`config.mk`:
```
export PLATFORM = asap7
export DESIGN_NAME = onn_phase_monitor
export DESIGN_NICKNAME = d
export VERILOG_FILES = /design/src/rtl/onn_phase_monitor.sv
export SDC_FILE = /design/constraint.sdc
export NUM_CORES = 1
export LEC_CHECK = 0
export BUFFER_PORTS_ARGS = -buffer_cell BUFx2_ASAP7_75t_R
export CAP_MARGIN = 10
export CORE_UTILIZATION = 35
export CORNER = TC
export CTS_BUF_LIST = BUFx16f_ASAP7_75t_R
export CTS_CLUSTER_DIAMETER = 25
export DETAILED_ROUTE_END_ITERATION = 7
export PLACE_DENSITY = 0.61
export SKIP_LAST_GASP = 1
export SYNTH_ARGS = -nofsm -noshare
export SYNTH_HDL_FRONTEND = slang
export SYNTH_SLANG_ARGS = --single-unit
```
`constraint.sdc`:
```
# times in ps, capacitances in fF
create_clock -name sclk -period 450 [get_ports sclk]
set_clock_uncertainty 5 [all_clocks]
set_input_delay 45 -clock sclk [delete_from_list [all_inputs] [get_ports sclk]]
set_output_delay 45 -clock sclk [all_outputs]
set_load 2 [all_outputs]
```
`src/rtl/onn_phase_monitor.sv`:
```
`default_nettype none
// ============================================================================
// Module      : onn_phase_monitor
// Description : Phase-pattern monitor for an oscillatory neural network.
//               Neuron 0 is the phase reference. Over each observation
//               window the block counts, for every other neuron, the cycles
//               in which it disagrees with neuron 0. On a rising edge of
//               state_cheak each neuron is classified as in-phase or
//               anti-phase with the reference, and the phase pattern and
//               per-neuron change flags are updated. phi_to_no freezes the
//               result and raises result_valid. full_tick (re)loads a
//               starting pattern and restarts from any state.
// Revision    : 1.0 - initial release
//
// Ports
//   sclk          in   1   system clock
//   re_n          in   1   asynchronous active-low reset
//   full_tick     in   1   pattern-load / restart strobe
//   load_pattern  in  15   initial pattern loaded on full_tick
//   osc           in  15   neuron oscillator outputs (osc[0] = reference)
//   state_cheak   in   1   evaluate request (rising edge triggers)
//   phi_to_no     in   1   convergence / finish
//   state_changed out 15   per-neuron change flags of the last evaluation
//   pattern       out 15   current phase pattern
//   result_valid  out  1   final pattern valid
//   iter_cnt      out  8   evaluations performed (saturates at 255)
//   timeout       out  1   iteration limit reached (ONN_ITER_LIMIT_EN only)
//
// Build option
//   ONN_ITER_LIMIT_EN : when defined, an evaluation issued with iter_cnt
//                       already at 255 sets timeout and stops pattern updates.
// ============================================================================
module onn_phase_monitor (
   input  logic        sclk,
   input  logic        re_n,
   input  logic        full_tick,
   input  logic [14:0] load_pattern,
   input  logic [14:0] osc,
   input  logic        state_cheak,
   input  logic        phi_to_no,
   output logic [14:0] state_changed,
   output logic [14:0] pattern,
   output logic        result_valid,
   output logic [7:0]  iter_cnt
`ifdef ONN_ITER_LIMIT_EN
   ,
   output logic        timeout
`endif
);

   localparam logic [1:0] ST_IDLE = 2'd0;
   localparam logic [1:0] ST_ACC  = 2'd1;
   localparam logic [1:0] ST_DONE = 2'd2;
   localparam logic [7:0] C_SAT   = 8'hFF;

   logic [1:0]  state_q, state_d;
   logic [14:0] pattern_q, pattern_d;
   logic [14:0] chg_q, chg_d;
   logic [7:0]  iter_q, iter_d;
   logic [7:0]  win_q, win_d;
   logic [7:0]  mis_q [1:14];
   logic [7:0]  mis_d [1:14];
   logic        rv_q, rv_d;
   logic        chk_q;
`ifdef ONN_ITER_LIMIT_EN
   logic        to_q, to_d;
`endif

   logic        w_eval;
   logic        w_limit;
   logic [14:1] w_anti;
   logic [14:0] w_new;

   function automatic logic [7:0] sat_inc(input logic [7:0] v);
      return (v == C_SAT) ? v : v + 8'd1;
   endfunction

   // Rising edge of state_cheak; the delayed copy resets to 0 so a level
   // already high when reset releases still counts as an edge.
   assign w_eval = state_cheak & ~chk_q;

`ifdef ONN_ITER_LIMIT_EN
   assign w_limit = (iter_q == C_SAT);
`else
   assign w_limit = 1'b0;
`endif

   // Anti-phase when the neuron disagreed with the reference in more than
   // half of the window: 2*mis > win, evaluated at 9 bits.
   genvar gi;
   generate
      for (gi = 1; gi < 15; gi++) begin : g_anti
         assign w_anti[gi] = {mis_q[gi], 1'b0} > {1'b0, win_q};
      end
   endgenerate

   // Neuron 0 keeps its phase; others follow it or its inverse.
   assign w_new = {w_anti ^ {14{pattern_q[0]}}, pattern_q[0]};

   always_comb begin
      state_d   = state_q;
      pattern_d = pattern_q;
      chg_d     = chg_q;
      iter_d    = iter_q;
      win_d     = win_q;
      mis_d     = mis_q;
      rv_d      = rv_q;
`ifdef ONN_ITER_LIMIT_EN
      to_d      = to_q;
`endif
      if (full_tick) begin
         state_d   = ST_ACC;
         pattern_d = load_pattern;
         chg_d     = '0;
         iter_d    = '0;
         win_d     = '0;
         for (int i = 1; i < 15; i++) mis_d[i] = '0;
         rv_d      = 1'b0;
`ifdef ONN_ITER_LIMIT_EN
         to_d      = 1'b0;
`endif
      end else begin
         case (state_q)
            ST_ACC: begin
               if (w_eval) begin
                  if (w_limit) begin
                     chg_d = '0;
`ifdef ONN_ITER_LIMIT_EN
                     to_d  = 1'b1;
`endif
                  end else if (win_q == 8'd0) begin
                     // Empty window carries no phase information.
                     chg_d = '0;
                  end else begin
                     chg_d     = w_new ^ pattern_q;
                     pattern_d = w_new;
                  end
                  iter_d = sat_inc(iter_q);
                  win_d  = '0;
                  for (int i = 1; i < 15; i++) mis_d[i] = '0;
               end else begin
                  win_d = sat_inc(win_q);
                  for (int i = 1; i < 15; i++) begin
                     if (osc[i] != osc[0]) mis_d[i] = sat_inc(mis_q[i]);
                  end
               end
               if (phi_to_no) begin
                  state_d = ST_DONE;
                  rv_d    = 1'b1;
               end
            end
            ST_IDLE, ST_DONE: begin
               state_d = state_q;
            end
            default: begin
               state_d = ST_IDLE;
            end
         endcase
      end
   end

   always_ff @(posedge sclk or negedge re_n) begin
      if (!re_n) begin
         state_q   <= ST_IDLE;
         pattern_q <= '0;
         chg_q     <= '0;
         iter_q    <= '0;
         win_q     <= '0;
         for (int i = 1; i < 15; i++) mis_q[i] <= '0;
         rv_q      <= 1'b0;
         chk_q     <= 1'b0;
`ifdef ONN_ITER_LIMIT_EN
         to_q      <= 1'b0;
`endif
      end else begin
         state_q   <= state_d;
         pattern_q <= pattern_d;
         chg_q     <= chg_d;
         iter_q    <= iter_d;
         win_q     <= win_d;
         mis_q     <= mis_d;
         rv_q      <= rv_d;
         chk_q     <= state_cheak;
`ifdef ONN_ITER_LIMIT_EN
         to_q      <= to_d;
`endif
      end
   end

   assign state_changed = chg_q;
   assign pattern       = pattern_q;
   assign result_valid  = rv_q;
   assign iter_cnt      = iter_q;
`ifdef ONN_ITER_LIMIT_EN
   assign timeout       = to_q;
`endif

endmodule
`default_nettype wire
```
### Yosys cells after proc, flatten, opt, wreduce, memory -nomap -nowiden

Index checks and enable logic that the tools add are counted.

| operators by class | value |
|---|---|
| order comparisons | 14 |
| multiplexer cells | 53 |
| reductions and logical operators | 40 |
| eq/ne operators | 51 |
| add/sub/neg operators | 16 |
| bitwise operators | 4 |

Operators by type and width:

| kind | number |
|---|---|
| 112-bit 2-to-1 mux | 3 |
| 8-bit 2-to-1 mux | 36 |
| 8-bit by 1-bit adder with 8-bit output, second input constant | 16 |
| 8-bit == test, second input constant | 16 |
| 9-bit by 8-bit greater-than comparator with 1-bit output | 14 |
| 15-bit 2-to-1 mux | 8 |
| 3-bit != test, second input constant | 16 |
| 3-bit AND reduction | 16 |
| 3-bit nonzero test | 14 |
| 15-bit bitwise XOR | 1 |
| 1-bit != test | 14 |
| 14-bit bitwise XOR | 1 |
| 8-bit logical NOT | 1 |
| 2-bit AND reduction | 4 |
| 2-bit != test, second input constant | 3 |
| 2-bit nonzero test | 3 |
| 2-bit 2-to-1 mux | 2 |
| 2-bit one-hot mux with 2 select lines | 1 |
| 1-bit 2-to-1 mux | 3 |
| 2-bit by 1-bit == test with 1-bit output, second input constant | 1 |
| 2-bit == test, second input constant | 1 |
| 2-bit logical NOT | 1 |
| 2-bit OR reduction | 1 |
| 1-bit AND | 1 |
| 1-bit NOT | 1 |

| word-level totals | value |
|---|---|
| output and inout bits | 39 |
| bits in registers | 162 |
| logic and storage cells | 200 |
| input bits | 35 |

### Logic depth before layout (Yosys ltp)

Gate-level depths: netlist of run 1.

| depth | value |
|---|---|
| word-level depth | 7 |
| gate-level depth with buffers | 9 |
| gate-level depth less buffers | 7 |

### Least setup slack after synthesis of run 1

OpenSTA, ideal clock, no wires.

| timing | value |
|---|---|
| path kind | register -> register |
| start | reg win_q[2] |
| end | reg chg_q[13], in the netlist state_changed[13] |
| required time | 423.3 ps |
| clock period less this slack | 323.9 ps |
| path buffers | 1 |
| cell stages (with the launch flop) | 8 |
| arrival time | 297.2 ps |
| library setup time | 21.7 ps |
| slack | 126.1 ps |
| cells stage by stage | DFFASRHQNx1 > BUFx2 > OA211x2 > OR3x1 > AO32x1 > OR3x1 > XNOR2x2 > AO32x1 |

| between the ends | value |
|---|---|
| cells in the longest elaborated chain, start to end | 7 |
| elaborated cells between the ends (all ways) | 8 |
| classes of those cells | 1 x order compare; 4 x mux; 2 x bitwise; 1 x reduce/logical |

RTL lines:

| item | line | text |
|---|---|---|
| start: declaration | 60 | `logic [7:0] win_q, win_d;` |
| start signal: assignment | 180 | `win_q <= win_d;` |
| 9-bit by 8-bit greater-than comparator with 1-bit output | 93 | `assign w_anti[gi] = {mis_q[gi], 1'b0} > {1'b0, win_q};` |
| 14-bit bitwise XOR | 98 | `assign w_new = {w_anti ^ {14{pattern_q[0]}}, pattern_q[0]};` |
| 15-bit bitwise XOR | 135 | `chg_d = w_new ^ pattern_q;` |
| 15-bit 2-to-1 mux (*) | 131 | `end else if (win_q == 8'd0) begin` |
| 15-bit 2-to-1 mux (*) | 125 | `if (w_eval) begin` |
| 15-bit 2-to-1 mux (*) | 123 | `case (state_q)` |
| 15-bit 2-to-1 mux (*) | 111 | `if (full_tick) begin` |
| end signal: assignment | 178 | `chg_q <= chg_d;` |
| end: declaration | 58 | `logic [14:0] chg_q, chg_d;` |

Mark *: on every way between the ends. The rest lies on a longest branch, timed or not. The select of a mux whose other input is x is not followed.
A chain may end at the register's enable or synchronous reset.

### Worst setup path after layout of run 1

| timing | value |
|---|---|
| start | reg win_q[3] |
| end | reg chg_q[13], in the netlist state_changed[13] |

The elaborated chain is that of the path after synthesis.

==> metrics.cfg, run 1 <==
[detailed_routing]
first_pass_iters=4
drc=0
drtIter0Drc=234
ant_nets=0
routed_wl_mm=3.499
viasPerCell=7.680
wl_per_cell_um=2.316
num_vias=11600

[layout]
layout.nets=1377
n_fill_cell=2133
num_antenna_cells=0
drive_above_1_share=0.2841
final_cell_mix=DFFASRHQNx1 (161), TIEHIx1 (161), INVx1 (102), BUFx2 (88), AND3x1 (78)
finalInstanceArea_um2=177.5
area_growth_pct=12.90

[floorplan]
io_pins=74
fp-row-count=78
initial_core_util=0.3535
core_um2=444.7
die_y_um=23.19
dieArea_um2=537.9
die_w_um=23.19

[yosys]
ys.flop_type=DFFASRHQNx1
yosysWarnings=1
avgSynthCellArea_um2=0.1396
yosysUniqueCellTypes=48
synth_async_sr_flop_share=1.000
netlist_instances=1126
yosys_register_bits=161
synth.yosys.seq_area_share=0.3883
syn_area_um2=157.2

[global_routing]
grt_pass1_wl_mm=5.405
grt_pass1_vias=10120
track_usage=0.07863
grt_start_max_net_pins=162
gr-total-overflow=0

[power_and_ir_drop]
cellInternalPower_uw=789.8
p_switching_uw=445.8
leakage_nw=137.3
max-vdd-ir-drop_mv=4.063
swShare=0.3608
cellPowerDensity_nw_per_um2=6964
pwr-share-seq=0.304
p_clk_frac=0.366
pwr-share-comb=0.330

[outcome]
violations=slew limit
status=complete, but fails checks

[critical_path]
critPathCaptureType=register
cp_data_required_time_ps=484
critPathArrivalTime_ps=415
critPathMaxFanout=24
critPathLaunchType=register
crit_type=register to register

[timing]
clock.fmax_mhz=2622
final.min_clock_period_ps=381.4
max-slew-margin-rel=-0.3064
tns_ps=0
rsz0062_at_grt=false
setup_viol=0
tightestPinTransition_ps=418.1
slew_violations=76
post-route-period-util=0.8475
finalWorstSetupSlack_ps=68.63
hold_violations=0

[clocking]
clk_pin_slew_ps=12
cts_tree=built
cts_sinks=161
cts_made_buffers=17
cts_resized=0
cts-root-buf=BUFx16f
cts_setup_buffers=0
cts_buffer_depth=2
clk_latency_ps=64
htree_levels=4

[placed_design]
globalplace.congestion=0.5472
dp_hpwl_mm=2.317
pre_cts_ws_ps=76.44
dpl_cell_area_um2=169.8
io_buffers=72

[worst_hold_path]
hold_path_class=input port to register

[flow_run]
drv_cap=0

layer usage:
layer / track usage / routed length (µm) / up-vias
M1: - / - / 4228
M7: 0 / 0 / -
M6: 0 / 0 / 0
M3: 0.1557 / 1701 / 602
M4: 0.01547 / 300 / 41
M5: 0.01426 / 44 / 0
M2: 0.1984 / 1453 / 6733
synth_stat cells, types with 8 or more instances:
cell type	count	area, µm²
DFFASRHQNx1	161	61.03
INVx1	101	4.418
AND3x1	78	6.823
NAND2x1	74	6.474
OR3x1	69	6.036
AND2x2	56	4.899
AO21x1	56	4.899
BUFx2	44	3.208
OA21x2	39	3.980
OR2x2	36	3.149
OR4x1	36	3.674
AOI21x1	35	4.082
NOR2x1	33	2.887
XNOR2x2	32	5.132
OAI21x1	31	3.616
OA211x2	21	2.449
AO32x1	20	2.333
XOR2x2	20	3.208
AO22x1	19	2.493
AOI22x1	17	2.479
AND4x1	16	1.633
OR5x1	16	1.866
XNOR2x1	15	2.624
BUFx3	13	1.137
MAJx2	10	1.312
OA22x2	9	1.312
BUFx6f	8	1.166
final timing paths:
kind	from	endpoint	cells past startpoint	slack, ps
worst max register to register	win_q[3]	state_changed[13]	7	69
worst min register to register	result_valid	result_valid	1	56
max in group asynchronous	re_n	mis_q[103]	2	290
worst max-delay path	win_q[3]	state_changed[13]	7	69
worst min-delay path	phi_to_no	state_q[0]	3	8
min in group asynchronous	re_n	pattern[12]	2	13
power by group through the flow:
| stage | clock (mW) | combinational, mW | sequential, mW |
|---|---|---|---|
| after floorplan | 0 | 0.333 | 0.370 |
| after global placement | 0 | 0.403 | 0.381 |
| after detailed placement | 0 | 0.405 | 0.382 |
| after CTS | 0.458 | 0.409 | 0.376 |
| after global routing | 0.473 | 0.430 | 0.380 |
| final | 0.452 | 0.408 | 0.376 |
logic make-up (layout without fill, tap and decap cells):
| logic type | count (synthesis) | after routing | share of synthesized area |
|---|---|---|---|
| compound gates | 283 | 283 | 0.2154 |
| xor+xnor | 68 | 68 | 0.07087 |
| fa+ha+maj | 10 | 10 | 0.008348 |
| buf+inv | 179 | 248 | 0.07077 |
| flops | 161 | 161 | 0.3883 |
| other cells | 2 | 162 | 0.0005565 |
| simple gates | 423 | 423 | 0.2458 |
timing repair:
item                                    CTS  global route
hold buffers                             17             0
endpoints found under the hold margin    16             0
endpoints found under the setup margin    0             0
registers in the layout (all words and copies together) (netlist names):
register and flops:
state_q 2, chk_q 1, win_q 8, pattern 15
state_changed 14, result_valid 1, mis_q 112, iter_cnt 8
through the flow:
step | hold WS, ps | instances | total power [mW] | util
after floorplan | 18.84 | 1286 | 0.7034 | -
after global placement | 51.59 | 1462 | 0.7844 | 0.3819
after detailed placement | 51.41 | 1462 | 0.7869 | 0.3819
after CTS | 2.140 | 1511 | 1.243 | 0.3991
after global routing | 6.181 | 1511 | 1.282 | 0.3991
final | 7.511 | 1511 | 1.236 | 0.3991
final cells by class:
class                   instances  area (µm²)  area share
clock buffers                  17       5.453     0.03073
clock inverters                15      0.9623    0.005422
inverters                     108       4.913     0.02769
multi-input cells             784       84.94      0.4786
flip-flops and latches        161       61.03      0.3439
well taps                     156       4.549     0.02563
tie cells                     162       7.086     0.03993
repair buffers                108       8.529     0.04806
critical path, cell delays in order (launching register included):
cell	delay, ps
DFFASRHQNx1	101
INVx4	52
OA211x2	61
AOI21x1	17
AOI211x1	22
OR3x1	41
XNOR2x2	32
AO32x1	24
Note: power is estimated with default switching activity, not from simulation.
==> inputs of run 2 (changes only) <==
- ABC_AREA: unset -> 1
- PLACE_DENSITY: 0.61 -> 0.63
- clock period: 450 -> 340 ps (I/O delays scaled with it)
==> run 2 against run 1 <==
Against the previous run:
- count of clock-buffer cells in the layout stayed put
- global-route usage is 0.41 points lower
- the flow now finishes without violations
- synthesized cell count is 25% higher
- largest power group is now combinational logic
- clock power is 44% higher
- utilization is 0.89 points higher
- critical endpoint is now mis_q[28]
- first-iteration DRC count is 15% higher
- critical path type unchanged
- register-to-register slack worse by 55 ps
- hold slack worse by 1.8 ps
- die area is 13% higher
- sequential share of layout area is 4.8 points lower
==> metrics.cfg, run 2 <==
[outcome]
status=complete, no violations

[timing]
final.min_clock_period_ps=326.2  ; -55.16 ps
max-slew-margin-rel=0.4357  ; +0.7421
setup_viol=0  ; unchanged
post-route-period-util=0.9594  ; +0.1119
tightestPinTransition_ps=180.6  ; -237.5 ps
clock.fmax_mhz=3066  ; +17%
rsz0062_at_grt=false
slew_violations=0  ; -100%
finalWorstSetupSlack_ps=13.79  ; -54.84 ps
hold_violations=0  ; unchanged
holdWs_ps=5.746  ; -1.765 ps
tns_ps=0  ; unchanged

[yosys]
synthTopCellsByCount=NOR2x1 (199), NAND2x1 (168), DFFASRHQNx1 (161), INVx1 (161), OAI21x1 (127)
synth.yosys.seq_area_share=0.3409  ; -0.04740
ys.flop_type=DFFASRHQNx1
avgSynthCellArea_um2=0.1277  ; -8.5%
yosysUniqueCellTypes=36  ; -25%
yosys_register_bits=161  ; unchanged
netlist_instances=1402  ; +25%
netlist.area_leader.share=0.3409  ; -0.04740
yosysMostFrequentCell=NOR2x1
synth_async_sr_flop_share=1.000  ; unchanged
yosysWarnings=1  ; unchanged
synthTopCellsByArea=DFFASRHQNx1 (34%), NOR2x1 (9.7%), OAI21x1 (8.3%)
synth_top_area_cell=DFFASRHQNx1
syn_area_um2=179.0  ; +14%

[layout]
layout.nets=1707  ; +24%
num_antenna_cells=0  ; unchanged
final_util=0.4080  ; +0.008916
largest_register_ffs=112  ; unchanged
final_common_cell=NOR2x1
regMostFlops=mis_q
finalInstanceArea_um2=206.4  ; +16%
final_cell_mix=NOR2x1 (199), NAND2x1 (166), INVx1 (161), DFFASRHQNx1 (161), TIEHIx1 (161)
drive_above_1_share=0.2398  ; -0.04437
area_growth_pct=15.28
layout.cells.non_filler=1851  ; +23%

[detailed_routing]
wl_per_cell_um=1.994  ; -14%
drtIter0Drc=268  ; +15%
ant_nets=0  ; unchanged
routed_wl_mm=3.690  ; +5.5%
num_vias=12660  ; +9.1%
drt-m2-wl_mm=1.448  ; -0.34%
drc=0  ; unchanged
first_pass_iters=4  ; unchanged
dr_wl_m4_um=256  ; -15%
wl_m3_mm=1.885  ; +11%
viasPerCell=6.842  ; -11%

[clocking]
cts_tree=built
htree_levels=4  ; unchanged
cts_buffer_depth=2  ; unchanged
cts_made_buffers=17  ; unchanged
clk_latency_ps=64  ; about the same
clk_pin_slew_ps=13  ; +2 ps
cts_sinks=161  ; unchanged
cts-root-buf=BUFx16f

[global_routing]
grt_pass1_wl_mm=5.836  ; +8.0%
grt_start_max_net_pins=75  ; -54%
track_usage=0.07453  ; -0.004099
gr-total-overflow=0  ; unchanged
grt_pass1_vias=11670  ; +15%

[critical_path]
critPathMaxFanout=12  ; -50%
crit_buf_inv=3  ; +2
critPathCaptureType=register
crit_type=register to register
regToRegSetupSlack_ps=14  ; -55 ps
critPathLaunchType=register
r2r_end=mis_q[28]
crit_family=compound AO/OA/AOI/OAI gates
critPathSlowestCell=DFFASRHQNx1
path_depth=10  ; +3
rr_startpoint=state_q[0]
slowest_delay_ps=61  ; -40 ps
crit_chain=INVx1 > AO21x1 > BUFx6f > OAI21x1 > AOI21x1 > OAI21x1 > NAND2x2 > BUFx3 > NOR2x1 > AO21x1
cp_data_required_time_ps=388  ; -96 ps
r2r_cells=10  ; +3
critPathArrivalTime_ps=374  ; -41 ps

[floorplan]
die_y_um=24.62  ; +6.1%
dieArea_um2=606.0  ; +13%
fp-row-count=83  ; +6.4%
initial_core_util=0.3540  ; +0.0004521
die_w_um=24.62  ; +6.1%
io_pins=74  ; unchanged
core_um2=505.8  ; +14%

[power_and_ir_drop]
p_clk_frac=0.348  ; -0.018
cellInternalPower_mw=1.128  ; +43%
pwr-share-comb=0.368  ; +0.038
cellPowerDensity_nw_per_um2=9093  ; +31%
p_switching_uw=748.2  ; +68%
swShare=0.3987  ; +0.03790
max-vdd-ir-drop_mv=5.000  ; +23%
leakage_nw=167.6  ; +22%
finalPower_mw=1.877  ; +52%
pwr-share-seq=0.284  ; -0.020

[placed_design]
dpl_cell_area_um2=195.4  ; +15%
dp_hpwl_mm=2.617  ; +13%
pre_cts_ws_ps=10.43  ; -66.01 ps
globalplace.congestion=0.5432  ; -0.73%
dpl.cell_count=1779  ; +22%
io_buffers=72  ; unchanged

[worst_hold_path]
hold_path_class=input port to register
hold_depth=4  ; +1
holdCritStartpoint=load_pattern[7]
whs_endpoint=pattern[7]

[flow_run]
drv_cap=0  ; unchanged

run 2: changes by cell type in the layout (fill, tap and decap cells not counted), sizes merged, moves of 39 or more:
cell | previous run | this run
AOI21 | 35 | 108
NAND2 | 74 | 171
AND3 | 78 | 39
BUF | 125 | 183
XOR2 | 21 | 83
INV | 123 | 180
OAI21 | 31 | 127
NOR2 | 33 | 200
OR3 | 70 | 11
XNOR2 | 47 | 3
run 2: final cells by class:
| type | count | area [µm²] |
|---|---|---|
| Inverter | 169 | 7.625 |
| Tie cell | 162 | 7.086 |
| Fill cell | 2482 | 299.4 |
| Clock buffer | 17 | 5.453 |
| Sequential cell | 161 | 61.03 |
| Multi-Input combinational cell | 995 | 104.0 |
| Clock inverter | 15 | 2.391 |
| Tap cell | 166 | 4.841 |
| Timing Repair Buffer | 166 | 13.92 |
run 2: worst max-delay path by stage:
stage	startpoint	endpoint	slack (ps)
2_1_floorplan	iter_cnt[1]	iter_cnt[4]	28
3_3_place_gp	win_q[4]	win_q[2]	11
3_5_place_dp	win_q[4]	win_q[2]	10
4_1_cts	win_q[4]	pattern[6]	4
5_1_grt	state_q[0]	mis_q[37]	4
6_report	state_q[0]	mis_q[28]	14
run 2: cells by family (layout without fill, tap and decap cells):
logic type / count (synthesis) / after routing / synth area share
other: 2 / 162 / 0.0004886
AOI/OAI and AO/OA: 401 / 401 / 0.2485
and+or+nand+nor: 508 / 508 / 0.2549
DFF: 161 / 161 / 0.3409
xor gates and xnor gates: 86 / 86 / 0.07712
buffers and inverters: 244 / 367 / 0.07818
run 2: timing repair:
action,CTS,global route
setup buffers,0,3
resized for setup,0,3
hold buffers,37,0
setup endpoints to repair,0,32
hold endpoints to repair,58,0
run 2: worst min-delay path, stage by stage:
cell	delay, ps
BUFx2	15
BUFx2	18
AOI22x1	11
OAI21x1	8
run 2: power by group through the flow:
stage | Sequential, mW | Clock [mW] | Combinational [mW]
final | 0.532 | 0.653 | 0.691
after global routing | 0.538 | 0.680 | 0.729
after floorplan | 0.531 | 0 | 0.570
after global placement | 0.539 | 0 | 0.682
after detailed placement | 0.541 | 0 | 0.688
after CTS | 0.533 | 0.661 | 0.697
run 2: metal layers:
layer,global-route usage,up-vias,share of wire
M7,0,-,0
M6,0,2,0
M5,0.01686,2,0.027
M4,0.01598,96,0.069
M3,0.1553,520,0.51
M2,0.1741,7159,0.39
M1,-,4885,-
==> inputs of run 3 (changes only) <==
- PLACE_DENSITY: 0.63 -> 0.61
- clock period: 340 -> 370 ps (I/O delays scaled with it)
==> run 3 against run 2 <==
Against the previous run:
- routed wire length shrank 0.57%
- setup slack improved by 12 ps
- fmax down 5.1%
- non-clock buffer count fell by 34
- register-to-register slack improved by 12 ps
- critical path depth fell by 1
- design area down 2.4%
- largest power group unchanged
- sequential share of layout area increased by 0.72 points
==> metrics.cfg, run 3 (synthesized netlist as in run 2, its figures left out) <==
[outcome]
status=complete, no violations

[timing]
max-slew-margin-rel=0.4440  ; +0.008289
tns_ps=0  ; unchanged
slew_violations=0  ; unchanged
tightestPinTransition_ps=177.9  ; -2.652 ps
setup_viol=0  ; unchanged
clock.fmax_mhz=2909  ; -5.1%
hold_violations=0  ; unchanged
rsz0062_at_grt=false
post-route-period-util=0.9292  ; -0.03021
final.min_clock_period_ps=343.8  ; +17.61 ps

[layout]
final_cell_mix=NOR2x1 (198), NAND2x1 (168), INVx1 (163), DFFASRHQNx1 (161), TIEHIx1 (161)
final_common_cell=NOR2x1
drive_above_1_share=0.2209  ; -0.01889
n_fill_cell=2518  ; +1.5%
regMostFlops=mis_q
num_antenna_cells=0  ; unchanged
area_growth_pct=12.52
layout.nets=1673  ; -2.0%
final_util=0.3983  ; -0.009742
finalInstanceArea_um2=201.5  ; -2.4%
largest_register_ffs=112  ; unchanged

[detailed_routing]
drc=0  ; unchanged
viasPerCell=6.930  ; +1.3%
ant_nets=0  ; unchanged
num_vias=12570  ; -0.73%
routed_wl_mm=3.669  ; -0.57%
first_pass_iters=4  ; unchanged
wl_per_cell_um=2.023  ; +1.5%
drtIter0Drc=245  ; -8.6%

[clocking]
cts_buffer_depth=2  ; unchanged
clk_latency_ps=62  ; -2 ps
clk_pin_slew_ps=12  ; about the same
cts_tree=built
cts_made_buffers=17  ; unchanged
cts_sinks=161  ; unchanged
cts-root-buf=BUFx16f
htree_levels=4  ; unchanged

[placed_design]
dp_hpwl_mm=2.625  ; +0.30%
io_buffers=72  ; unchanged
globalplace.congestion=0.5409  ; -0.42%
dpl_cell_area_um2=193.6  ; -0.90%

[power_and_ir_drop]
leakage_nw=160.9  ; -4.0%
finalPower_mw=1.653  ; -12%
max-vdd-ir-drop_mv=4.871  ; -2.6%
cellPowerDensity_nw_per_um2=8207  ; -9.7%

[critical_path]
critPathCaptureType=register
critPathArrivalTime_ps=379  ; +5 ps
cp_data_required_time_ps=406  ; +17 ps
r2r_cells=9  ; -1
critPathLaunch=iter_cnt[1]
rr_startpoint=iter_cnt[1]
crit_type=register to register
critPathMaxFanout=13  ; +1
critPathLaunchType=register

[flow_run]
drv_cap=0  ; unchanged

[worst_hold_path]
hold_depth=4  ; unchanged
holdCritStartpoint=load_pattern[14]
hold_path_class=input port to register

[global_routing]
grt_pass1_vias=11500  ; -1.4%
grt_start_max_net_pins=54  ; -28%
grt_pass1_wl_mm=5.898  ; +1.1%
gr-total-overflow=0  ; unchanged
track_usage=0.07514  ; +0.0006134

[floorplan]
io_pins=74  ; unchanged
die_w_um=24.62  ; unchanged
initial_core_util=0.3540  ; unchanged
dieArea_um2=606.0  ; unchanged
die_y_um=24.62  ; unchanged
core_um2=505.8  ; unchanged
fp-row-count=83  ; unchanged

==> run 3: changes by cell type in the layout (fill, tap and decap cells not counted), sizes merged <==
cell and change:
BUF -34, CKINVDC -4, INV +1
==> run 3: what timing repair did <==
action,CTS,global route
endpoints found under the setup margin,0,1
hold buffers,21,1
setup buffers,0,0
gates resized for setup,0,1
endpoints found under the hold margin,34,1
==> run 3: path summary, 6_finish.rpt <==
path | to | slack (ps)
worst min register to register | iter_cnt[4] | 58
min in group asynchronous | state_changed[14] | 15
worst max-delay path | iter_cnt[0] | 26
worst min-delay path | pattern[14] | 8
max in group asynchronous | mis_q[74] | 212
worst max register to register | iter_cnt[0] | 26
==> run 3: power breakdown <==
| group | switching [mW] | internal [mW] |
|---|---|---|
| clock | 0.218 | 0.321 |
| sequential | 0.0652 | 0.426 |
| combinational | 0.358 | 0.265 |
==> run 3: critical path: stages, from the launching register on <==
cell         delay [ps]
DFFASRHQNx1          72
NOR2x1               25
AND2x2               30
NAND2x1              17
NOR2x1               21
NAND2x1              25
NOR2x1               18
AOI21x1              64
NOR2x1               27
NOR2x1               15
==> run 3: layer usage <==
layer  routed length, µm  track usage  part of all wire
M5                    75      0.01395             0.020
M4                   248      0.01516             0.068
M6                     0            0                 0
M7                     0            0                 0
M3                  1874       0.1561              0.51
M2                  1470       0.1795              0.40
==> run 3: stage by stage <==
stage / setup WS (ps) / std cells / hold WS, ps
2_1_floorplan: 57.59 / 1562 / 10.84
3_3_place_gp: 11.27 / 1763 / 40.84
3_5_place_dp: 9.708 / 1763 / 40.43
4_1_cts: 8.457 / 1813 / 0.1832
5_1_grt: 7.154 / 1814 / 6.851
6_report: 26.19 / 1814 / 8.073
==> run 3: cell type report <==
cell class	instances	area, µm²	area share
Multi-Input combinational cell	995	104.0	0.5161
Sequential cell	161	61.03	0.3029
Timing Repair Buffer	132	10.73	0.05326
Inverter	169	7.625	0.03785
Tie cell	162	7.086	0.03517
Clock buffer	17	5.453	0.02707
Tap cell	166	4.841	0.02403
Clock inverter	12	0.7144	0.003546
